This run uses the ASAP7 PDK with modified .lib files. The gates' delay, capacitance and power values were changed, so the results differ from those of the original ASAP7. The other PDK files (.lef, .gds, wire RC) are unchanged.

--- src/rtl/if_stage_if.sv ---
// Instruction-memory fetch bus between if_stage (master) and the imem (slave).
// Memory accepts and returns data in the same cycle as ready.
interface if_stage_if;
  logic        imem_req;
  logic [31:0] imem_addr;
  logic        imem_ready;
  logic [31:0] imem_rdata;

  modport master (output imem_req, imem_addr, input  imem_ready, imem_rdata);
  modport slave  (input  imem_req, imem_addr, output imem_ready, imem_rdata);
endinterface

--- src/rtl/if_stage.sv ---
// Instruction fetch stage: PC, imem handshake, IF/ID register, stall/redirect FSM.
// Optional macro IF_STAGE_PERF_CNT_EN adds a saturating stall-cycle counter.
module if_stage #(
  parameter logic [31:0] RESET_PC  = 32'h0000_0000,
  parameter logic [31:0] NOP_INSTR = 32'h0000_0013
) (
  input  logic              i_clk,
  input  logic              i_rst_n,
  input  logic              i_PC_write,
  input  logic              i_IF_ID_write,
  input  logic              i_branch_taken,
  input  logic [31:0]       i_branch_target,
  if_stage_if.master        imem,
  output logic [31:0]       o_IF_ID_pc,
  output logic [31:0]       o_IF_ID_pc4,
  output logic [31:0]       o_IF_ID_instr,
  output logic              o_IF_ID_valid
`ifdef IF_STAGE_PERF_CNT_EN
  ,
  output logic [31:0]       o_stall_cycles
`endif
);

  typedef enum logic [1:0] {FETCH, HOLD, DISCARD} state_t;
  typedef struct packed {
    logic [31:0] pc;
    logic [31:0] pc4;
    logic [31:0] instr;
    logic        valid;
  } ifid_t;

  state_t      state_q, state_d;
  logic [31:0] pc_q, pc_d, tgt_q, tgt_d, hold_q, hold_d;
  ifid_t       ifid_q, ifid_d, bubble;
  logic        req_en_q, req, comp, go;
  logic [31:0] pc_inc, tgt_al;

  // req_en delays the first request by one cycle after reset release
  assign req    = req_en_q && (state_q != HOLD);
  assign comp   = req && imem.imem_ready;
  assign go     = i_PC_write && i_IF_ID_write;
  assign pc_inc = pc_q + 32'd4;
  assign tgt_al = i_branch_target & ~32'h3;
  assign bubble = '{pc: ifid_q.pc, pc4: ifid_q.pc4, instr: NOP_INSTR, valid: 1'b0};

  assign imem.imem_req  = req;
  assign imem.imem_addr = pc_q;
  assign o_IF_ID_pc     = ifid_q.pc;
  assign o_IF_ID_pc4    = ifid_q.pc4;
  assign o_IF_ID_instr  = ifid_q.instr;
  assign o_IF_ID_valid  = ifid_q.valid;

  always_comb begin
    state_d = state_q;
    pc_d    = pc_q;
    tgt_d   = tgt_q;
    hold_d  = hold_q;
    ifid_d  = ifid_q;
    unique case (state_q)
      FETCH: begin
        if (i_branch_taken) begin
          ifid_d = bubble;
          hold_d = '0;
          if (comp || !req) pc_d = tgt_al;
          else begin
            tgt_d   = tgt_al;
            state_d = DISCARD;
          end
        end else if (comp) begin
          if (go) begin
            ifid_d = '{pc: pc_q, pc4: pc_inc, instr: imem.imem_rdata, valid: 1'b1};
            pc_d   = pc_inc;
          end else begin
            // pc stays put in HOLD, so it doubles as the held word's PC
            hold_d  = imem.imem_rdata;
            state_d = HOLD;
          end
        end else if (i_IF_ID_write) begin
          ifid_d = bubble;
        end
      end
      HOLD: begin
        if (i_branch_taken) begin
          ifid_d  = bubble;
          hold_d  = '0;
          pc_d    = tgt_al;
          state_d = FETCH;
        end else if (go) begin
          ifid_d  = '{pc: pc_q, pc4: pc_inc, instr: hold_q, valid: 1'b1};
          pc_d    = pc_inc;
          state_d = FETCH;
        end
      end
      DISCARD: begin
        ifid_d = bubble;
        if (i_branch_taken) tgt_d = tgt_al;
        if (comp) begin
          pc_d    = i_branch_taken ? tgt_al : tgt_q;
          state_d = FETCH;
        end
      end
      default: state_d = FETCH;
    endcase
  end

  always_ff @(posedge i_clk or negedge i_rst_n) begin
    if (!i_rst_n) begin
      state_q  <= FETCH;
      pc_q     <= RESET_PC;
      tgt_q    <= '0;
      hold_q   <= '0;
      req_en_q <= 1'b0;
      ifid_q   <= '{pc: 32'd0, pc4: 32'd0, instr: NOP_INSTR, valid: 1'b0};
    end else begin
      state_q  <= state_d;
      pc_q     <= pc_d;
      tgt_q    <= tgt_d;
      hold_q   <= hold_d;
      req_en_q <= 1'b1;
      ifid_q   <= ifid_d;
    end
  end

`ifdef IF_STAGE_PERF_CNT_EN
  logic [31:0] stall_q;
  assign o_stall_cycles = stall_q;

  always_ff @(posedge i_clk or negedge i_rst_n) begin
    if (!i_rst_n)
      stall_q <= '0;
    else if ((!i_IF_ID_write || !comp) && stall_q != 32'hFFFF_FFFF)
      stall_q <= stall_q + 32'd1;
  end
`endif

endmodule

--- src/flat_wrapper.sv ---
// flat-port wrapper written by rule: the top's interface ports become plain ports
module if_stage_flat 
#(
  parameter logic [31:0] RESET_PC  = 32'h0000_0000,
  parameter logic [31:0] NOP_INSTR = 32'h0000_0013
)
  (i_clk, i_rst_n, i_PC_write, i_IF_ID_write, i_branch_taken, i_branch_target, o_IF_ID_pc, o_IF_ID_pc4, o_IF_ID_instr, o_IF_ID_valid, imem_imem_req, imem_imem_addr, imem_imem_ready, imem_imem_rdata);
  if_stage_if imem_i ();
  input  logic i_clk;
  input  logic i_rst_n;
  input  logic i_PC_write;
  input  logic i_IF_ID_write;
  input  logic i_branch_taken;
  input  logic [31:0] i_branch_target;
  output logic [31:0] o_IF_ID_pc;
  output logic [31:0] o_IF_ID_pc4;
  output logic [31:0] o_IF_ID_instr;
  output logic o_IF_ID_valid;
  output wire logic [$bits(imem_i.imem_req)-1:0] imem_imem_req;
  output wire logic [$bits(imem_i.imem_addr)-1:0] imem_imem_addr;
  input wire logic [$bits(imem_i.imem_ready)-1:0] imem_imem_ready;
  input wire logic [$bits(imem_i.imem_rdata)-1:0] imem_imem_rdata;
  assign imem_imem_req = imem_i.imem_req;
  assign imem_imem_addr = imem_i.imem_addr;
  assign imem_i.imem_ready = imem_imem_ready;
  assign imem_i.imem_rdata = imem_imem_rdata;
  if_stage #(.RESET_PC(RESET_PC), .NOP_INSTR(NOP_INSTR)) u_core (.i_clk(i_clk), .i_rst_n(i_rst_n), .i_PC_write(i_PC_write), .i_IF_ID_write(i_IF_ID_write), .i_branch_taken(i_branch_taken), .i_branch_target(i_branch_target), .imem(imem_i), .o_IF_ID_pc(o_IF_ID_pc), .o_IF_ID_pc4(o_IF_ID_pc4), .o_IF_ID_instr(o_IF_ID_instr), .o_IF_ID_valid(o_IF_ID_valid));
endmodule
--- config.mk ---
export PLATFORM = asap7
export DESIGN_NAME = if_stage_flat
export DESIGN_NICKNAME = d
export VERILOG_FILES = /design/src/rtl/if_stage_if.sv /design/src/rtl/if_stage.sv /design/src/flat_wrapper.sv
export SDC_FILE = /design/constraint.sdc
export NUM_CORES = 1
export LEC_CHECK = 0
export BC_NLDM_LIB_FILES = /design/modified/asap7sc7p5t_AO_RVT_FF_nldm_211120.lib /design/modified/asap7sc7p5t_INVBUF_RVT_FF_nldm_220122.lib /design/modified/asap7sc7p5t_OA_RVT_FF_nldm_211120.lib /design/modified/asap7sc7p5t_SIMPLE_RVT_FF_nldm_211120.lib /design/modified/asap7sc7p5t_SEQ_RVT_FF_nldm_220123.lib
export BUFFER_PORTS_ARGS = -buffer_cell BUFx2_ASAP7_75t_R
export CAP_MARGIN = 20
export CORE_ASPECT_RATIO = 1.5
export CORE_MARGIN = 1
export CORE_UTILIZATION = 50
export CORNER = BC
export CTS_BUF_LIST = BUFx4_ASAP7_75t_R BUFx8_ASAP7_75t_R
export CTS_CLUSTER_SIZE = 14
export DETAILED_ROUTE_END_ITERATION = 6
export GPL_TIMING_DRIVEN = 0
export PLACE_DENSITY_LB_ADDON = 0.12
export SLEW_MARGIN = 20
export SYNTH_ARGS = -nofsm -noshare
export SYNTH_HDL_FRONTEND = slang
export SYNTH_SLANG_ARGS = --single-unit
--- constraint.sdc ---
# times in ps, capacitances in fF
create_clock -name i_clk -period 138 [get_ports i_clk]
set_input_delay 41.4 -clock i_clk [delete_from_list [all_inputs] [get_ports i_clk]]
set_output_delay 41.4 -clock i_clk [all_outputs]
set_load 0.5 [all_outputs]
--- asap7_excerpts/config.mk ---
# Some lines of asap7/config.mk
# The design's config.mk overrides what is set with ?=.
export DONT_USE_CELLS          = *x1p*_ASAP7* *xp*_ASAP7*
export DONT_USE_CELLS          += SDF* ICG*
export MIN_ROUTING_LAYER       ?= M2
export MIN_CLK_ROUTING_LAYER   ?= M4
export MAX_ROUTING_LAYER       ?= M7
--- asap7_excerpts/tech.lef ---
# Some lines of asap7/lef/asap7_tech_1x_201209.lef
LAYER M1
  TYPE ROUTING ;
  DIRECTION VERTICAL ;
  PITCH 0.036 ;
  WIDTH 0.018 ;
END M1
LAYER M2
  TYPE ROUTING ;
  DIRECTION HORIZONTAL ;
  WIDTH 0.018 ;
  PITCH 0.045 0.036 ;
END M2
LAYER M3
  TYPE ROUTING ;
  DIRECTION VERTICAL ;
  PITCH 0.036 ;
  WIDTH 0.018 ;
END M3
LAYER M4
  TYPE ROUTING ;
  DIRECTION HORIZONTAL ;
  PITCH 0.048 ;
  WIDTH 0.024 ;
END M4
LAYER M5
  TYPE ROUTING ;
  DIRECTION VERTICAL ;
  PITCH 0.048 ;
  WIDTH 0.024 ;
END M5
LAYER M6
  TYPE ROUTING ;
  DIRECTION HORIZONTAL ;
  PITCH 0.064 ;
  WIDTH 0.032 ;
END M6
LAYER M7
  TYPE ROUTING ;
  DIRECTION VERTICAL ;
  PITCH 0.064 ;
  WIDTH 0.032 ;
  TYPE ROUTING ;
  DIRECTION VERTICAL ;
END M7
# Some lines of asap7/lef/asap7sc7p5t_28_R_1x_220121a.lef
SITE asap7sc7p5t
  CLASS CORE ;
  SIZE 0.054 BY 0.270 ;
END asap7sc7p5t
--- asap7_excerpts/setRC.tcl ---
# Some lines of asap7/setRC.tcl
# Resistance in kohm and capacitance in fF, per um of wire. Final timing uses extracted values instead.
set_layer_rc -layer M2 -resistance 4.62311E-02 -capacitance 1.84542E-01
set_layer_rc -layer M3 -resistance 3.63251E-02 -capacitance 1.53955E-01
set_layer_rc -layer M4 -resistance 2.03083E-02 -capacitance 1.89434E-01
set_layer_rc -layer M5 -resistance 1.93005E-02 -capacitance 1.71593E-01
set_layer_rc -layer M6 -resistance 1.18619E-02 -capacitance 1.76146E-01
set_layer_rc -layer M7 -resistance 1.25311E-02 -capacitance 1.47030E-01
set_wire_rc -signal -resistance 3.23151E-02 -capacitance 1.73323E-01
set_wire_rc -clock -resistance 5.13971E-02 -capacitance 1.44549E-01
--- asap7_excerpts/modified/cells.lib ---
/* modified .lib: these are not the original PDK's values */
/* Excerpt of the modified library that the flow read. It holds, for a selection of cell families,
   the type with the most instances after synthesis (run 1). It also covers part of the worst setup
   path after synthesis (run 1). Some of that path's arcs have their delay table, with only the
   index points near the path's slews and loads. Where several tables fit an arc's edges, the
   slowest sets its delay; tables that set no delay on this path are left out. The other tables are
   samples, cut to their first index points. All files have the units and conditions of the first.
   Everything else is left out. */
/* /design/modified/asap7sc7p5t_AO_RVT_FF_nldm_211120.lib (modified) */
library (asap7sc7p5t_AO_RVT_FF_nldm_211120) {
  delay_model : table_lookup;
  capacitive_load_unit (1,ff);
  leakage_power_unit : "1pW";
  time_unit : "1ps";
  voltage_unit : "1V";
  nom_voltage : 0.77;
  lu_table_template (delay_template_7x7_x1) {
    variable_1 : input_net_transition;
    variable_2 : total_output_net_capacitance;
  }
  power_lut_template (power_template_7x7_x1) {
    variable_1 : input_transition_time;
    variable_2 : total_output_net_capacitance;
  }
  cell (AO21x1_ASAP7_75t_R) {
    area : 0.08748;
    leakage_power () {
      value : 213.239;
    }
    pin (Y) {
      direction : output;
      function : "(A1 * A2) + (B)";
      timing () {
        related_pin : "A1";
        timing_sense : positive_unate;
        timing_type : combinational;
        cell_rise (delay_template_7x7_x1) {
          index_1 ("5, 10");
          index_2 ("0.72, 1.44, 2.88");
          values ( \
            "7.75246, 9.18263, 11.7443", \
            "8.30447, 9.73696, 12.2952" \
          );
        }
      }
      internal_power () {
        related_pin : "B";
        when : "(!A1 * !A2)";
        rise_power (power_template_7x7_x1) {
          index_1 ("5, 10");
          index_2 ("0.72, 1.44");
          values ( \
            "0.114598, 0.119989", \
            "0.109095, 0.113532" \
          );
        }
      }
    }
    pin (A1) {
      direction : input;
      capacitance : 0.483606;
    }
    pin (A2) {
      direction : input;
      capacitance : 0.494655;
    }
    pin (B) {
      direction : input;
      capacitance : 0.494881;
    }
  }
}
/* /design/modified/asap7sc7p5t_INVBUF_RVT_FF_nldm_220122.lib (modified) */
library (asap7sc7p5t_INVBUF_RVT_FF_nldm_211120) {
  lu_table_template (delay_template_7x7_x1) {
    variable_1 : input_net_transition;
    variable_2 : total_output_net_capacitance;
  }
  power_lut_template (power_template_7x7_x1) {
    variable_1 : input_transition_time;
    variable_2 : total_output_net_capacitance;
  }
  cell (BUFx2_ASAP7_75t_R) {
    area : 0.0729;
    leakage_power () {
      value : 193.092;
    }
    pin (Y) {
      direction : output;
      function : "A";
    }
    pin (A) {
      direction : input;
      capacitance : 0.41547;
    }
  }
  cell (BUFx6f_ASAP7_75t_R) {
    area : 0.1458;
    pin (Y) {
      direction : output;
      function : "A";
      timing () {
        related_pin : "A";
        timing_sense : positive_unate;
        timing_type : combinational;
        cell_fall (delay_template_7x7_x1) {
          index_1 ("5, 10, 20");
          index_2 ("2.88, 5.76");
          values ( \
            "7.46374, 8.50752", \
            "8.55366, 9.58982", \
            "10.522, 11.5742" \
          );
        }
      }
    }
    pin (A) {
      direction : input;
      capacitance : 0.959875;
    }
  }
  cell (INVx1_ASAP7_75t_R) {
    area : 0.04374;
    leakage_power () {
      value : 45.0104;
    }
    pin (Y) {
      direction : output;
      function : "!A";
      timing () {
        related_pin : "A";
        timing_sense : negative_unate;
        timing_type : combinational;
        cell_rise (delay_template_7x7_x1) {
          index_1 ("5, 10, 20");
          index_2 ("0.72, 1.44, 2.88");
          values ( \
            "4.11845, 5.68443, 8.75088", \
            "5.29046, 7.01793, 10.0706", \
            "6.94907, 9.24368, 12.8594" \
          );
        }
      }
      internal_power () {
        related_pin : "A";
        rise_power (power_template_7x7_x1) {
          index_1 ("5, 10");
          index_2 ("0.72, 1.44, 2.88");
          values ( \
            "0.152992, 0.157567, 0.161322", \
            "0.147305, 0.150059, 0.152846" \
          );
        }
      }
    }
    pin (A) {
      direction : input;
      capacitance : 0.485438;
    }
  }
}
/* /design/modified/asap7sc7p5t_OA_RVT_FF_nldm_211120.lib (modified) */
library (asap7sc7p5t_OA_RVT_FF_nldm_211120) {
  lu_table_template (delay_template_7x7_x1) {
    variable_1 : input_net_transition;
    variable_2 : total_output_net_capacitance;
  }
  cell (OA211x2_ASAP7_75t_R) {
    area : 0.11664;
    pin (Y) {
      direction : output;
      function : "(A1 * B * C) + (A2 * B * C)";
      timing () {
        related_pin : "B";
        timing_sense : positive_unate;
        timing_type : combinational;
        when : "(A1 * A2 * C)";
        cell_fall (delay_template_7x7_x1) {
          index_1 ("5, 10, 20, 40");
          index_2 ("1.44, 2.88");
          values ( \
            "23.0138, 25.6048", \
            "24.439, 27.0271", \
            "27.254, 29.8457", \
            "33.5181, 36.0807" \
          );
        }
      }
    }
    pin (A1) {
      direction : input;
      capacitance : 0.508696;
    }
    pin (A2) {
      direction : input;
      capacitance : 0.536194;
    }
    pin (B) {
      direction : input;
      capacitance : 0.410796;
    }
    pin (C) {
      direction : input;
      capacitance : 0.420425;
    }
  }
  cell (OA21x2_ASAP7_75t_R) {
    area : 0.10206;
    leakage_power () {
      value : 331.5;
    }
    pin (Y) {
      direction : output;
      function : "(A1 * B) + (A2 * B)";
    }
    pin (A1) {
      direction : input;
      capacitance : 0.581256;
    }
    pin (A2) {
      direction : input;
      capacitance : 0.609581;
    }
    pin (B) {
      direction : input;
      capacitance : 0.598142;
    }
  }
}
/* /design/modified/asap7sc7p5t_SIMPLE_RVT_FF_nldm_211120.lib (modified) */
library (asap7sc7p5t_SIMPLE_RVT_FF_nldm_250407) {
  lu_table_template (delay_template_7x7) {
    variable_1 : input_net_transition;
    variable_2 : total_output_net_capacitance;
  }
  cell (AND3x1_ASAP7_75t_R) {
    area : 0.08748;
    cell_leakage_power : 93.4993;
    leakage_power () {
      value : 93.4993;
    }
    pin (Y) {
      direction : output;
      function : "(A * B * C)";
      timing () {
        related_pin : "A";
        timing_sense : positive_unate;
        timing_type : combinational;
        cell_rise (delay_template_7x7) {
          index_1 ("5, 10, 20");
          index_2 ("0.72, 1.44, 2.88");
          values ( \
            "14.5913, 16.9628, 21.0122", \
            "15.7546, 18.1128, 22.156", \
            "18.0604, 20.431, 24.4869" \
          );
        }
      }
    }
    pin (A) {
      direction : input;
      capacitance : 0.633722;
    }
    pin (B) {
      direction : input;
      capacitance : 0.594074;
    }
    pin (C) {
      direction : input;
      capacitance : 0.626054;
    }
  }
  cell (NAND2x1_ASAP7_75t_R) {
    area : 0.08748;
    cell_leakage_power : 97.8506;
    leakage_power () {
      value : 97.8506;
    }
    pin (Y) {
      direction : output;
      function : "(!A) + (!B)";
      timing () {
        related_pin : "A";
        timing_sense : negative_unate;
        timing_type : combinational;
        cell_rise (delay_template_7x7) {
          index_1 ("5, 10");
          index_2 ("0.72, 1.44, 2.88");
          values ( \
            "6.4366, 8.09848, 11.3289", \
            "7.797, 9.46881, 12.7212" \
          );
        }
      }
    }
    pin (A) {
      direction : input;
      capacitance : 0.992662;
    }
    pin (B) {
      direction : input;
      capacitance : 0.994106;
    }
  }
  cell (NOR2x1_ASAP7_75t_R) {
    area : 0.08748;
    cell_leakage_power : 73.3966;
    leakage_power () {
      value : 73.3966;
    }
    pin (Y) {
      direction : output;
      function : "(!A * !B)";
      timing () {
        related_pin : "A";
        timing_sense : negative_unate;
        timing_type : combinational;
        cell_rise (delay_template_7x7) {
          index_1 ("5, 10");
          index_2 ("0.72, 1.44, 2.88");
          values ( \
            "7.07036, 9.03887, 12.889", \
            "8.34035, 10.3717, 14.2411" \
          );
        }
      }
    }
    pin (A) {
      direction : input;
      capacitance : 1.10033;
    }
    pin (B) {
      direction : input;
      capacitance : 1.11523;
    }
  }
  cell (OR3x1_ASAP7_75t_R) {
    area : 0.08748;
    pin (Y) {
      direction : output;
      function : "(A) + (B) + (C)";
      timing () {
        related_pin : "C";
        timing_sense : positive_unate;
        timing_type : combinational;
        cell_fall (delay_template_7x7) {
          index_1 ("5, 10, 20");
          index_2 ("0.72, 1.44");
          values ( \
            "16.5884, 18.7448", \
            "17.3313, 19.4868", \
            "18.7616, 20.9072" \
          );
        }
      }
    }
    pin (A) {
      direction : input;
      capacitance : 0.503345;
    }
    pin (B) {
      direction : input;
      capacitance : 0.472154;
    }
    pin (C) {
      direction : input;
      capacitance : 0.497626;
    }
  }
  cell (OR4x1_ASAP7_75t_R) {
    area : 0.10206;
    cell_leakage_power : 182.335;
    leakage_power () {
      value : 182.335;
    }
    pin (Y) {
      direction : output;
      function : "(A) + (B) + (C) + (D)";
      timing () {
        related_pin : "B";
        timing_sense : positive_unate;
        timing_type : combinational;
        cell_fall (delay_template_7x7) {
          index_1 ("5, 10, 20");
          index_2 ("1.44, 2.88, 5.76");
          values ( \
            "22.3613, 26.3108, 32.9602", \
            "23.1515, 27.1003, 33.7531", \
            "24.9434, 28.8941, 35.5536" \
          );
        }
      }
    }
    pin (A) {
      direction : input;
      capacitance : 0.505836;
    }
    pin (B) {
      direction : input;
      capacitance : 0.472507;
    }
    pin (C) {
      direction : input;
      capacitance : 0.471497;
    }
    pin (D) {
      direction : input;
      capacitance : 0.485441;
    }
  }
  cell (OR5x1_ASAP7_75t_R) {
    area : 0.11664;
    pin (Y) {
      direction : output;
      function : "(A) + (B) + (C) + (D) + (E)";
      timing () {
        related_pin : "D";
        timing_sense : positive_unate;
        timing_type : combinational;
        cell_fall (delay_template_7x7) {
          index_1 ("5, 10");
          index_2 ("1.44, 2.88, 5.76");
          values ( \
            "28.7198, 33.0516, 40.1867", \
            "29.5053, 33.8261, 40.9692" \
          );
        }
      }
    }
    pin (A) {
      direction : input;
      capacitance : 0.436852;
    }
    pin (B) {
      direction : input;
      capacitance : 0.402308;
    }
    pin (C) {
      direction : input;
      capacitance : 0.400765;
    }
    pin (D) {
      direction : input;
      capacitance : 0.401078;
    }
    pin (E) {
      direction : input;
      capacitance : 0.43247;
    }
  }
  cell (TIEHIx1_ASAP7_75t_R) {
    area : 0.04374;
    cell_leakage_power : 1.72969;
    leakage_power () {
      value : 1.72969;
    }
    pin (H) {
      direction : output;
      function : "1";
    }
  }
  cell (XNOR2x2_ASAP7_75t_R) {
    area : 0.16038;
    cell_leakage_power : 405.98;
    leakage_power () {
      value : 405.98;
    }
    pin (Y) {
      direction : output;
      function : "(A * B) + (!A * !B)";
      timing () {
        related_pin : "A";
        timing_sense : non_unate;
        timing_type : combinational;
        cell_rise (delay_template_7x7) {
          index_1 ("5, 10");
          index_2 ("1.44, 2.88");
          values ( \
            "19.2838, 21.3925", \
            "20.3584, 22.4721" \
          );
        }
      }
    }
    pin (A) {
      direction : input;
      capacitance : 1.02813;
    }
    pin (B) {
      direction : input;
      capacitance : 0.963623;
    }
  }
}
/* /design/modified/asap7sc7p5t_SEQ_RVT_FF_nldm_220123.lib (modified) */
library (asap7sc7p5t_SEQ_RVT_FF_nldm_220123) {
  lu_table_template (delay_template_7x7) {
    variable_1 : input_net_transition;
    variable_2 : total_output_net_capacitance;
  }
  power_lut_template (passive_power_template_7x1) {
    variable_1 : input_transition_time;
  }
  cell (DFFASRHQNx1_ASAP7_75t_R) {
    area : 0.37908;
    leakage_power () {
      value : 543.412;
    }
    pin (QN) {
      direction : output;
      function : "IQN";
      timing () {
        related_pin : "CLK";
        timing_sense : non_unate;
        timing_type : rising_edge;
        cell_fall (delay_template_7x7) {
          index_1 ("5, 10");
          index_2 ("0.72, 1.44, 2.88");
          values ( \
            "20.0873, 22.2424, 25.7161", \
            "20.93, 23.0878, 26.562" \
          );
        }
      }
    }
    pin (CLK) {
      direction : input;
      capacitance : 0.392459;
      internal_power () {
        when : "(!D * !RESETN * !SETN * !QN)";
        rise_power (passive_power_template_7x1) {
          index_1 ("5, 10");
          values ( \
            "0.344535, 0.33955" \
          );
        }
      }
    }
    pin (D) {
      direction : input;
      capacitance : 0.486275;
    }
    pin (RESETN) {
      direction : input;
      capacitance : 0.626269;
    }
    pin (SETN) {
      direction : input;
      capacitance : 0.908279;
    }
    ff (IQN,IQNN) {
      clear : "!SETN";
      clocked_on : "CLK";
      next_state : "!D";
      preset : "!RESETN";
    }
  }
}
# results with the modified .lib
# After elaboration in Yosys (flattened, before gate mapping)
# Index checks and enable logic that the tools add are counted.
classes:
  magnitude_cmp: 0
  div_mod_pow: 0
  shift: 0
  n_reduce_logical: 15
  multipliers: 0
  addsub: 1
  bitwise_logic: 1
  mux: 31
  eq_ne: 19
op_table:
  columns: ["operator", "count"]
  rows:
  - ["$mux 97", 5]
  - ["$mux 32", 13]
  - ["$pmux 97 s3", 1]
  - ["$pmux 32 s2", 2]
  - ["$pmux 32 s3", 1]
  - ["$mux 33", 1]
  - ["$add 32x3->32 const B", 1]
  - ["$mux 2", 7]
  - ["$reduce_and 4->1", 3]
  - ["$ne 2x1->1 const B", 5]
  - ["$ne 2x2->1 const B", 5]
  - ["$ne 3x2->1 const B", 3]
  - ["$reduce_and 7->1", 1]
  - ["$ne 3x3->1 const B", 2]
  - ["$pmux 2 s3", 1]
  - ["$reduce_and 5->1", 1]
  - ["$ne 4x3->1 const B", 1]
  - ["$ne 4x4->1 const B", 1]
  - ["$reduce_bool 2->1", 2]
  - ["$logic_and 1x1->1", 3]
  - ["$reduce_and 3->1", 1]
  - ["$reduce_bool 3->1", 1]
  - ["$eq 2x1->1 const B", 1]
  - ["$eq 2x2->1 const B", 1]
  - ["other kinds (4)", 4]
totals:
  latch_bits: 0
  mem_bits_ro: 0
  reg_bits: 196
  wordCells: 76
  memories: 0
  input_bits: 70
  ramBits: 0
  out_inout_bits: 130

# Logic depth before layout (Yosys ltp)
# Gate-level depths: netlist (run 1).
logic_depth:
  depth_word: 7
  mapped_depth: 9
  depth_no_buf: 5

# Least setup slack after synthesis (run 1)
# OpenSTA, ideal clock, no wires.
synth_timing:
  path_kind: "flip-flop to flip-flop"
  start: "reg u_core.pc_q[13], in the netlist u_core.imem.imem_addr[13]"
  end: "reg u_core.pc_q[28], in the netlist u_core.imem.imem_addr[28]"
  t_arrival_ps: 151.3
  slack_ps: -16.1
  path_stages_with_launch: 8
  t_required_ps: 135.2
  setup_ps: 2.8
  n_path_buf: 2
  period_less_slack_ps: 154.1
  cell_sequence: "DFFASRHQNx1 -> BUFx6f -> OR5x1 -> OR3x1 -> BUFx6f -> OR4x1 -> OA211x2 -> OA22x2"
synth_between:
  elab_chain_cells: 5
  elab_cells_between_ends: 6
  cone_classes: "1 x add/sub; 5 x mux"
synth_rtl:
  columns: ["element", "line_no", "source"]
  rows:
  - ["from (decl)", "if_stage.sv:33", "logic [31:0] pc_q, pc_d, tgt_q, tgt_d, hold_q, hold_d;"]
  - ["from (signal assigned)", "if_stage.sv:116", "pc_q <= pc_d;"]
  - ["$add 32x3->32 *", "if_stage.sv:42", "assign pc_inc = pc_q + 32'd4;"]
  - ["$mux 32 *", "if_stage.sv:70, if_stage.sv:88", null]
  - ["$mux 32", "if_stage.sv:69", "end else if (comp) begin"]
  - ["$mux 32", "if_stage.sv:61", "if (i_branch_taken) begin"]
  - ["$pmux 32 s3 *", "if_stage.sv:59", "unique case (state_q)"]
# Mark *: on every way between the ends. The rest lies on a longest branch, timed or not. The select of a mux whose other input is x is not followed.
# A chain may end at the register's enable or synchronous reset.

# Worst setup path in the final report (run 1)
layout_timing:
  start: "reg u_core.pc_q[12], in the netlist u_core.imem.imem_addr[12]"
  end: "reg u_core.pc_q[22], in the netlist u_core.imem.imem_addr[22]"
# Same word-level chain as after synthesis.

# Use of the excerpt's cells after synthesis (run 1)
synth_cells_by_type:
  columns: ["cell_type", "count", "area_um2"]
  rows:
  - ["INVx1", 201, 8.792]
  - ["DFFASRHQNx1", 194, 73.542]
  - ["AO21x1", 107, 9.360]
  - ["BUFx2", 96, 6.998]
  - ["NOR2x1", 63, 5.511]
  - ["OA21x2", 56, 5.715]
  - ["AND3x1", 45, 3.937]
  - ["NAND2x1", 45, 3.937]
  - ["OR4x1", 30, 3.062]
  - ["OR3x1", 24, 2.100]
  - ["OA211x2", 17, 1.983]
  - ["XNOR2x2", 5, 0.802]
  - ["BUFx6f", 5, 0.729]
  - ["OR5x1", 3, 0.350]
  - ["TIEHIx1", 1, 0.044]
  - ["other types (20)", 174, 23.138]
  - ["total", 1066, 149.999]

# Worst setup path after synthesis (run 1), arc by arc
# OpenSTA, ideal clock, no wires.
synth_path_start:
  path_kind: "flip-flop to flip-flop"
  launch_clk_at_ps: 0.0
synth_path_arcs:
  columns: ["cell_type", "arc", "edge_in_out", "in_slew_ps", "load_fF", "cell_delay_ps"]
  rows:
  - ["DFFASRHQNx1", "CLK->QN", "rise->fall", 0.0, 0.96, 20.0]
  - ["BUFx6f", "A->Y", "fall->fall", 8.7, 5.25, 9.1]
  - ["OR5x1", "D->Y", "fall->fall", 5.0, 1.87, 30.0]
  - ["OR3x1", "C->Y", "fall->fall", 14.7, 0.96, 18.7]
  - ["BUFx6f", "A->Y", "fall->fall", 8.2, 4.20, 8.6]
  - ["OR4x1", "B->Y", "fall->fall", 4.5, 2.28, 24.6]
  - ["OA211x2", "B->Y", "fall->fall", 14.9, 0.53, 24.2]
  - ["OA22x2", "B1->Y", "fall->fall", 8.1, 0.48, 16.1]
synth_path_end:
  t_arrival_ps: 151.3
  t_required_ps: 135.2
  slack_ps: -16.1

# results with the modified .lib
==> results of run 1 <==
routing by layer:
layer,track usage (%),up-vias,part of all wire (%)
M1,-,4279,-
M2,25.9,6441,32
M3,27.9,866,54
M4,3.08,137,11
M5,3.43,0,3.5
M6,0,0,0
M7,0,-,0
worst max-delay path, stage by stage, from the launching register on:
cell,delay [ps]
DFFASRHQNx1,22
BUFx6f,8
OR5x1,29
OR3x1,19
BUFx6f,9
BUFx6f,8
BUFx12f,8
OR4x1,21
AOI211x1,7
OA22x2,14
stage by stage:
step                utilization, %  area [sq um]  setup slack (ps)  instances  hold WS [ps]
finish                        64.0           190             -17.5       1694          13.1
global route                  64.0           190             -20.8       1694          10.3
CTS                           63.4           188             -18.2       1682          14.4
detailed placement            60.0           178             -25.4       1614          20.1
global placement              59.8           177             -71.7       1612          19.9
floorplan                        -           159             -16.1       1260          19.2
area by class of cell:
cell class,count,area [sq um]
Tie cell,195,8.53
Timing Repair Buffer,253,20.6
Clock inverter,5,0.496
Fill cell,1732,107
Buffer,98,8.57
Sequential cell,194,73.5
Clock buffer,27,4.43
Inverter,201,8.86
Multi-Input combinational cell,565,60.3
Tap cell,156,4.55
cells in the mapped netlist:
master	instances	area [sq um]
AO32x1	4	0.467
OR3x1	24	2.10
AND2x2	19	1.66
OR5x1	3	0.350
AND3x1	45	3.94
XNOR2x2	5	0.802
BUFx6f	5	0.729
NAND2x1	45	3.94
OA21x2	56	5.72
INVx1	201	8.79
BUFx3	3	0.262
OA22x2	8	1.17
NOR2x1	63	5.51
AO221x1	15	2.19
AOI211x1	5	0.875
AO31x2	2	0.467
BUFx4f	1	0.117
AO21x1	107	9.36
OA222x2	32	5.60
BUFx2	96	7.00
NOR3x1	3	0.481
AO222x2	1	0.175
OR2x2	5	0.437
OR4x1	30	3.06
OAI21x1	12	1.40
AO22x1	8	1.05
AOI22x1	6	0.875
TIEHIx1	1	0.0437
AND4x1	6	0.612
AOI21x1	38	4.43
OAI22x1	4	0.583
XNOR2x1	1	0.175
AND5x1	1	0.117
DFFASRHQNx1	194	73.5
OA211x2	17	1.98
timing repair:
item | 4_1_cts | 5_1_grt
gates resized for setup | 51 | 28
endpoints found under the setup margin | 98 | 115
setup buffers | 38 | 19
pin swaps | 35 | 29
gates cloned | 0 | 0
hold endpoints to repair | 0 | 0
logic make-up after synthesis:
family	count (synthesis)	share of synthesized area, %
other cells	1	0.0292
buf+inv	306	11.3
simple gates	244	14.8
compound gates	315	24.2
flops	194	49.0
xor+xnor	6	0.651
state kept, by name (all words and copies together) (netlist names):
| name | flops |
|---|---|
| u_core.hold_q | 32 |
| u_core.imem.imem_addr | 32 |
| u_core.o_IF_ID_instr | 32 |
| u_core.o_IF_ID_pc4 | 32 |
| u_core.tgt_q | 32 |
| u_core.o_IF_ID_pc | 30 |
| u_core.state_q | 2 |
| u_core.o_IF_ID_valid | 1 |
| u_core.req_en_q | 1 |
where the power goes:
part,switching [W],internal (W),total (W)
clock,0.000610,0.000891,0.00150
combinational,0.00131,0.00173,0.00304
sequential,0.000247,0.00271,0.00296
worst paths after layout:
kind / end / slack, ps / cells after the start
min reg2reg: u_core.o_IF_ID_instr[29]$_DFFE_PN0P_ / 20 / 1
max in group asynchronous: u_core.tgt_q[11]$_DFFE_PN0P_ / 36 / 3
max reg2reg: u_core.imem.imem_addr[22]$_DFFE_PN0P_ / -18 / 9
min in group asynchronous: u_core.o_IF_ID_instr[18]$_DFFE_PN0P_ / 14 / 1
min: u_core.tgt_q[9]$_DFFE_PN0P_ / 13 / 2
max: u_core.imem.imem_addr[22]$_DFFE_PN0P_ / -18 / 9
==> metrics.md, run 1 <==
| Metric | Value |
|---|---|
| PD cells | `between 30000 and 40000 mW/mm^2` |
| First-pass GRT wire length | `roughly 6000 microns` |
| Share of layout cells above drive strength 1 | `between 30% and 40%` |
| Detail Route Antenna Nets | `0` |
| Commonest non-fill, non-tap cell in the layout | `BUFx2` |
| CP Data Required Time | `163 ps` |
| Post-Route WL | `~3800 microns` |
| Setup TNS | `-378 ps` |
| Setup-failing EPs final | `42` |
| Initial core utilization | `about half` |
| M4 WL | `~410 microns` |
| Final Max Slew Viols | `0` |
| GR Overflow Total | `0` |
| Post-Syn Area | `about 150 sq um` |
| Post-DP HPWL | `just under 3000 microns` |
| Post-CTS Hold Fix Bufs | `0` |
| DRC viols | `0` |
| H-tree depth reported by CTS | `4` |
| TritonCTS Buffers | `17` |
| Antenna cells | `0` |
| Avg WL per Cell | `between 2 and 2.5 microns` |
| Worst skew pair latency | `roughly 37 ps` |
| Via Count | `about 12k` |
| Initial DRC Count | `between 200 and 250` |
| Fin crit period | `~160 ps` |
| Mean post-synth cell area | `between 0.1 and 0.15 sq um` |
| Violated checks | `setup timing` |
| Min-delay src | `i_branch_target[9]` |
| Pwr Total | `0.00750 W` |
| Maximum VDD drop | `roughly 0.014 V` |
| Crit Path Class | `register to register` |
| Largest net degree at the start of global routing | `slightly above 70` |
| Area delta synth->final | `26.6%` |
| CTS Sinks | `194` |
| Avg Vias per Cell | `6.92` |
| Leak | `about 210 nW` |
| M3 WL | `a little over 2000 microns` |
| Gpl congestion | `a little over 0.6` |
| Seq/Total Area, Yosys | `roughly half` |
| Core Region | `around 300 sq um` |
| Max Buffers Root-to-Sink | `2` |
| Worst min path class | `input pin to register` |
| Least-Margin Pin Slew | `about 160 ps` |
| CTS tree | `done` |
| Worst Setup Start Kind | `register` |
| Number of global-route vias before repair | `10.7k` |
| Rel. slew slack | `51.5%` |
| DRT Pass-1 Iters | `4` |
| DIE HEIGHT | `23.2 microns` |
| Final WS setup | `-17.5 ps` |
| Setup crit end kind | `register` |
| F_max | `6.43 GHz` |
| Commonest non-fill, non-tap cells in the layout | `260 x BUFx2, 197 x INVx1, 195 x TIEHIx1` |
| Clock-pin slew on the worst setup and hold paths | `between 10 and 15 ps` |
| CP max FO | `8` |
| Number of synthesized register bits | `roughly 190` |
| Wl on M2 | `1240 microns` |
| Synth warnings | `1` |
| Synthesized instance count | `~1.1k` |
| Final #Nets | `approximately 1.6k` |
| RSZ-0062 raised after global routing | `true` |
| Clock root buffer master | `BUFx4` |
| Status | `finished, violations left` |
| Chip Width | `16.1 microns` |
| WP data arrival | `180 ps` |
| Max-cap viol count | `0` |
| Crit path from | `u_core.imem.imem_addr[12]$_DFFE_PN0P_` |
| IO Pins | `200` |
| R2r startpoint | `u_core.imem.imem_addr[12]$_DFFE_PN0P_` |
| PortBufs | `196` |
| Total track usage | `about an eighth` |
| Synth cell types | `35` |
| Final hold violation count | `0` |
| Period utilisation layout | `113%` |
| Die Footprint | `approximately 370 sq um` |
| Fin Clk Skew | `between 4 and 5 ps` |
| # rows | `roughly 80` |
Power figures use the tool's default switching activity.
==> run 2: changes to the inputs <==
- CORE_MARGIN: 1 -> 1.5
- clock period: 138 -> 140 ps (I/O delays scaled with it)
# results with the modified .lib
==> metrics.md, run 2 (synthesized netlist as in run 1, its figures left out) <==
| Metric | Value |
|---|---|
| TritonCTS Buffers | `17 (unchanged)` |
| Fin Clk Skew | `2.86 ps (-1.20 ps)` |
| Worst Setup Start Kind | `register` |
| Critical path cell sequence | `BUFx6f, OR4x1, BUFx3, OR3x2, OR5x1, BUFx3, XNOR2x2, AO21x1` |
| Die Footprint | `415 sq um (+11%)` |
| Least-Margin Pin Slew | `119 ps (-36.4 ps)` |
| Crit-path most repeated cell | `BUFx3` |
| Via Count | `11.7k (-0.57%)` |
| Violated checks | `setup timing` |
| Avg Vias per Cell | `6.89 (-0.40%)` |
| Max Buffers Root-to-Sink | `2 (unchanged)` |
| Maximum VDD drop | `0.0105 V (-25%)` |
| Clock-pin slew on the worst setup and hold paths | `9 ps (-4 ps)` |
| Crit Path Class | `register to register` |
| Worst skew pair latency | `35 ps (-2 ps)` |
| Net Sw Frac | `29.6% (+0.73 points)` |
| Detail Route Antenna Nets | `0 (unchanged)` |
| H-tree depth reported by CTS | `4 (unchanged)` |
| Dpl cells | `1614 (unchanged)` |
| Pint | `0.00506 W (-5.2%)` |
| Slowest CP cell | `OR5x1` |
| CTS Sinks | `194 (unchanged)` |
| DRC viols | `0 (unchanged)` |
| Fin crit period | `153 ps (-2.16 ps)` |
| Commonest non-fill, non-tap cells in the layout | `266 x BUFx2, 197 x INVx1, 195 x TIEHIx1` |
| RSZ-0062 raised after global routing | `true` |
| Setup TNS | `-212 ps (+166 ps)` |
| WP depth | `8 (-1)` |
| Final #Nets | `1593 (-0.13%)` |
| Flop pwr share | `40.6% (+1.2 points)` |
| First-pass GRT wire length | `5880 microns (+0.87%)` |
| Rel. slew slack | `62.9% (+11 points)` |
| Core Region | `297 sq um (unchanged)` |
| Setup crit end kind | `register` |
| Chip Width | `17.1 microns (+6.2%)` |
| Setup-failing EPs final | `32 (-24%)` |
| Clock root buffer master | `BUFx4` |
| Leak | `210 nW (-2.2%)` |
| Post-Route WL | `3900 microns (+1.9%)` |
| Reg area | `73.5 sq um (unchanged)` |
| Number of fillers in the final layout | `1690 (-2.4%)` |
| Worst min path class | `input pin to async pin` |
| CP max FO | `5 (-3)` |
| Post-DP Area | `178 sq um (about the same)` |
| Avg WL per Cell | `2.31 microns (+2.1%)` |
| Reg-to-reg slack, setup | `-13 ps (+4 ps)` |
| CP top delay family | `simple AND/OR/NAND/NOR gates` |
| Gpl congestion | `0.605 (-0.44%)` |
| WP data arrival | `180 ps (about the same)` |
| Final WS setup | `-13.4 ps (+4.16 ps)` |
| # rows | `78 (unchanged)` |
| Initial DRC Count | `303 (+32%)` |
| PD cells | `38200 mW/mm^2 (-3.2%)` |
| Number of global-route vias before repair | `10.4k (-2.2%)` |
| Post-DP HPWL | `3010 microns (+1.6%)` |
| IO Pins | `200 (unchanged)` |
| CP Data Required Time | `166 ps (+3 ps)` |
| Max-cap viol count | `0 (unchanged)` |
| R2r startpoint | `u_core.imem.imem_addr[6]$_DFFE_PN0P_` |
| FF-to-FF End | `u_core.o_IF_ID_pc4[30]$_DFFE_PN0P_` |
| Initial core utilization | `50.5% (unchanged)` |
| Largest net degree at the start of global routing | `88 (+22%)` |
| Wl on M2 | `1280 microns (+3.8%)` |
| Multi-input logic area | `59.9 sq um (-0.70%)` |
| M4 WL | `439 microns (+7.6%)` |
| Clk pwr share | `18.4% (-1.6 points)` |
| F_max | `6.52 GHz (+1.4%)` |
| DRT Pass-1 Iters | `4 (unchanged)` |
| Comb power frac | `41.0% (+0.5 points)` |
| Area delta synth->final | `25.3%` |
| CP bufs+invs | `3 (-1)` |
| Share of layout cells above drive strength 1 | `34.8% (-0.32 points)` |
| Status | `finished, violations left` |
| Commonest non-fill, non-tap cell in the layout | `BUFx2` |
| Post-Layout Cell Count | `1691 (-0.18%)` |
| Final Max Slew Viols | `0 (unchanged)` |
| P_sw | `0.00213 W (-1.8%)` |
| PortBufs | `196 (unchanged)` |
| Antenna cells | `0 (unchanged)` |
| Worst R2R Path Depth | `8 (-1)` |
| Period utilisation layout | `110% (-3.2 points)` |
| M3 WL | `2060 microns (+0.19%)` |
| DIE HEIGHT | `24.2 microns (+4.3%)` |
| GR Overflow Total | `0 (unchanged)` |
| Final hold violation count | `0 (unchanged)` |
| Post-CTS Hold Fix Bufs | `0 (unchanged)` |
| Fin area | `188 sq um (-1.0%)` |
| CTS tree | `done` |
| Total track usage | `11.3% (-1.2 points)` |
| Slowest stage delay, CP | `30 ps (about the same)` |
| Top Metal Used | `M5` |
run 2: cell types whose count changed in the layout (fill, tap and decap cells not counted), sizes merged:
cell  previous run  this run
BUF            378       371
INV            206       210
run 2: stage by stage:
| stage | power [W] | setup WS, ps | utilization, % | hold slack (ps) |
|---|---|---|---|---|
| finish | 0.00718 | -13.4 | 63.3 | 12.0 |
| global route | 0.00743 | -14.3 | 63.3 | 12.5 |
| CTS | 0.00720 | -13.7 | 62.9 | 14.5 |
| detailed placement | 0.00574 | -23.9 | 60.0 | 19.9 |
| global placement | 0.00572 | -78.1 | 59.8 | 19.9 |
| floorplan | 0.00484 | -14.1 | - | 19.2 |
run 2: worst max path at each step:
| stage | startpoint | endpoint | slack (ps) |
|---|---|---|---|
| floorplan | u_core.imem.imem_addr[13]$_DFFE_PN0P_ | u_core.imem.imem_addr[28]$_DFFE_PN0P_ | -14 |
| global placement | i_rst_n | u_core.o_IF_ID_instr[0]$_DFFE_PN1P_ | -78 |
| detailed placement | u_core.imem.imem_addr[9]$_DFFE_PN0P_ | u_core.imem.imem_addr[22]$_DFFE_PN0P_ | -24 |
| CTS | u_core.imem.imem_addr[9]$_DFFE_PN0P_ | u_core.imem.imem_addr[28]$_DFFE_PN0P_ | -14 |
| global route | u_core.imem.imem_addr[6]$_DFFE_PN0P_ | u_core.o_IF_ID_pc4[26]$_DFFE_PN0P_ | -14 |
| finish | u_core.imem.imem_addr[6]$_DFFE_PN0P_ | u_core.o_IF_ID_pc4[30]$_DFFE_PN0P_ | -13 |
run 2: what timing repair did:
action / CTS / global route
hold endpoints to repair: 0 / 0
setup buffers: 39 / 22
setup endpoints to repair: 97 / 98
resized for setup: 37 / 28
cloned: 0 / 0
pin swaps: 30 / 29
run 2: power groups by stage:
stage / sequential (W) / combinational [W] / clock [W]
5_1_grt: 0.00295 / 0.00309 / 0.00140
3_3_place_gp: 0.00294 / 0.00278 / 0
3_5_place_dp: 0.00293 / 0.00280 / 0
6_report: 0.00292 / 0.00294 / 0.00132
4_1_cts: 0.00291 / 0.00295 / 0.00134
2_1_floorplan: 0.00290 / 0.00194 / 0
run 2: metal layers:
layer	global-route usage [%]	vias to the layer above
M1	-	4275
M2	23.4	6330
M3	25.0	918
M4	3.34	133
M5	2.86	0
M6	0	0
M7	0	-
run 2: final cells by class:
cell class,count,area share [%]
Buffer,93,4.11
Clock buffer,22,1.89
Clock inverter,9,0.396
Inverter,201,4.73
Multi-Input combinational cell,565,31.9
Sequential cell,194,39.1
Tap cell,156,2.42
Tie cell,195,4.54
Timing Repair Buffer,256,10.9
==> run 3: changes to the inputs <==
- TNS_END_PERCENT: not set -> 20
- clock period: 140 -> 170 ps (I/O delays scaled with it)
# results with the modified .lib
==> metrics.md, run 3 (synthesized netlist as in run 1, its figures left out) <==
| Metric | Value |
|---|---|
| Largest net degree at the start of global routing | `83 (-5.7%)` |
| Worst min path class | `input pin to async pin` |
| Area delta synth->final | `21.8%` |
| Post-DP HPWL | `3040 microns (+1.1%)` |
| Worst skew pair latency | `37 ps (+2 ps)` |
| Number of global-route vias before repair | `10.2k (-1.8%)` |
| DIE HEIGHT | `24.2 microns (unchanged)` |
| CTS Sinks | `194 (unchanged)` |
| TritonCTS Buffers | `17 (unchanged)` |
| Net Sw Frac | `29.9% (+0.32 points)` |
| Commonest non-fill, non-tap cells in the layout | `290 x BUFx2, 200 x INVx1, 195 x TIEHIx1` |
| Chip Width | `17.1 microns (unchanged)` |
| Worst Setup Start Kind | `register` |
| F_max | `6.02 GHz (-7.7%)` |
| Fin Clk Skew | `4.88 ps (+2.02 ps)` |
| Post-CTS Setup Inserts | `0 (-100%)` |
| M4 WL | `392 microns (-11%)` |
| Setup TNS | `0 ps (+212 ps)` |
| Fin crit period | `166 ps (+12.8 ps)` |
| Leak | `192 nW (-8.6%)` |
| Final #Nets | `1547 (-2.9%)` |
| Post-Route WL | `3830 microns (-1.8%)` |
| Detail Route Antenna Nets | `0 (unchanged)` |
| Via Count | `11.5k (-1.3%)` |
| Max-cap viol count | `0 (unchanged)` |
| Post-CTS Hold Fix Bufs | `0 (unchanged)` |
| Flop pwr share | `41.1% (+0.5 points)` |
| P_sw | `0.00174 W (-18%)` |
| First-pass GRT wire length | `5830 microns (-0.90%)` |
| # rows | `78 (unchanged)` |
| Avg Vias per Cell | `6.99 (+1.4%)` |
| Initial core utilization | `50.5% (unchanged)` |
| M3 WL | `2010 microns (-2.2%)` |
| Worst hold slack | `18.7 ps (+6.70 ps)` |
| Die Footprint | `415 sq um (unchanged)` |
| PortBufs | `196 (unchanged)` |
| Max Buffers Root-to-Sink | `2 (unchanged)` |
| Clk pwr share | `19.2% (+0.8 points)` |
| Core Region | `297 sq um (unchanged)` |
| IO Pins | `200 (unchanged)` |
| GR Overflow Total | `0 (unchanged)` |
| PD cells | `31800 mW/mm^2 (-17%)` |
| Final hold violation count | `0 (unchanged)` |
| Setup crit end kind | `register` |
| DRC viols | `0 (unchanged)` |
| Comb power frac | `39.7% (-1.3 points)` |
| Crit Path Class | `register to register` |
| Antenna cells | `0 (unchanged)` |
| Clock-pin slew on the worst setup and hold paths | `9 ps (about the same)` |
| Setup-failing EPs final | `0 (-100%)` |
| Rel. slew slack | `50.3% (-13 points)` |
| Initial DRC Count | `310 (+2.3%)` |
| CP max FO | `7 (+2)` |
| Share of layout cells above drive strength 1 | `32.3% (-2.5 points)` |
| Total track usage | `11.1% (-0.17 points)` |
| Pint | `0.00408 W (-19%)` |
| Period utilisation layout | `97.7% (-12 points)` |
| Clock root buffer master | `BUFx4` |
| Final Max Slew Viols | `0 (unchanged)` |
| WP data arrival | `193 ps (+13 ps)` |
| Least-Margin Pin Slew | `159 ps (+40.3 ps)` |
| Avg WL per Cell | `2.33 microns (+0.89%)` |
| CP Data Required Time | `197 ps (+30 ps)` |
| Maximum VDD drop | `0.00886 V (-16%)` |
| Status | `complete, no violations` |
| H-tree depth reported by CTS | `4 (unchanged)` |
| Wl on M2 | `1310 microns (+1.8%)` |
| DRT Pass-1 Iters | `4 (unchanged)` |
| Gpl congestion | `0.611 (+0.97%)` |
| Commonest non-fill, non-tap cell in the layout | `BUFx2` |
| CTS tree | `done` |
| RSZ-0062 raised after global routing | `true` |
run 3: repair_timing:
| action | CTS | global route |
|---|---|---|
| hold endpoints to repair | 0 | 0 |
| resized for setup | 0 | 2 |
| setup endpoints to repair | 0 | 4 |
run 3: critical path, stage by stage, from the launching register on:
cell and delay, ps:
DFFASRHQNx1 22, BUFx6f 9, OR4x1 22, BUFx3 12
OR3x1 25, OR5x1 35, OA211x2 23, OAI22x1 7
run 3: area by class of cell:
type                            instances  area (sq um)
Buffer                                105          8.12
Clock buffer                           21          3.53
Clock inverter                         11          1.20
Fill cell                            1715           114
Inverter                              201          8.81
Multi-Input combinational cell        565          59.5
Sequential cell                       194          73.5
Tap cell                              156          4.55
Tie cell                              195          8.53
Timing Repair Buffer                  198          14.9
run 3: stage by stage:
step | worst slack, ps | util [%] | total power, W | instances | cell area (sq um)
3_3_place_gp | -52.5 | 59.7 | 0.00471 | 1612 | 177
4_1_cts | 4.03 | 61.6 | 0.00585 | 1646 | 183
2_1_floorplan | 15.9 | - | 0.00398 | 1260 | 158
3_5_place_dp | -6.46 | 60.0 | 0.00473 | 1614 | 178
6_report | 3.83 | 61.6 | 0.00582 | 1646 | 183
5_1_grt | -0.306 | 61.6 | 0.00602 | 1646 | 183
run 3: routing by layer:
metal  up-vias  share of wire, %  GRT usage, %
M3         806                52          24.3
M5           0               3.2          2.74
M1        4186                 -             -
M2        6384                34          23.8
M7           -                 0             0
M4         127                10          3.07
M6           0                 0             0
run 3: power by group through the flow:
stage / sequential, W / combinational [W] / clock (W)
after CTS: 0.00239 / 0.00232 / 0.00113
after global routing: 0.00241 / 0.00243 / 0.00118
after detailed placement: 0.00242 / 0.00231 / 0
final: 0.00239 / 0.00231 / 0.00112
after floorplan: 0.00239 / 0.00159 / 0
after global placement: 0.00242 / 0.00229 / 0
run 3: path summary, 6_finish.rpt:
check                      slack (ps)                                  from  depth (start not counted)                                     to
setup / recovery                    4  u_core.imem.imem_addr[9]$_DFFE_PN0P_                          7  u_core.imem.imem_addr[30]$_DFFE_PN0P_
hold / removal                     19                               i_rst_n                          1   u_core.o_IF_ID_instr[13]$_DFFE_PN0P_
max in group asynchronous          61                               i_rst_n                          3    u_core.o_IF_ID_instr[0]$_DFFE_PN1P_
setup reg to reg                    4  u_core.imem.imem_addr[9]$_DFFE_PN0P_                          7  u_core.imem.imem_addr[30]$_DFFE_PN0P_
min in group i_clk                 20  u_core.o_IF_ID_instr[24]$_DFFE_PN0P_                          1   u_core.o_IF_ID_instr[24]$_DFFE_PN0P_
hold reg to reg                    20  u_core.o_IF_ID_instr[24]$_DFFE_PN0P_                          1   u_core.o_IF_ID_instr[24]$_DFFE_PN0P_
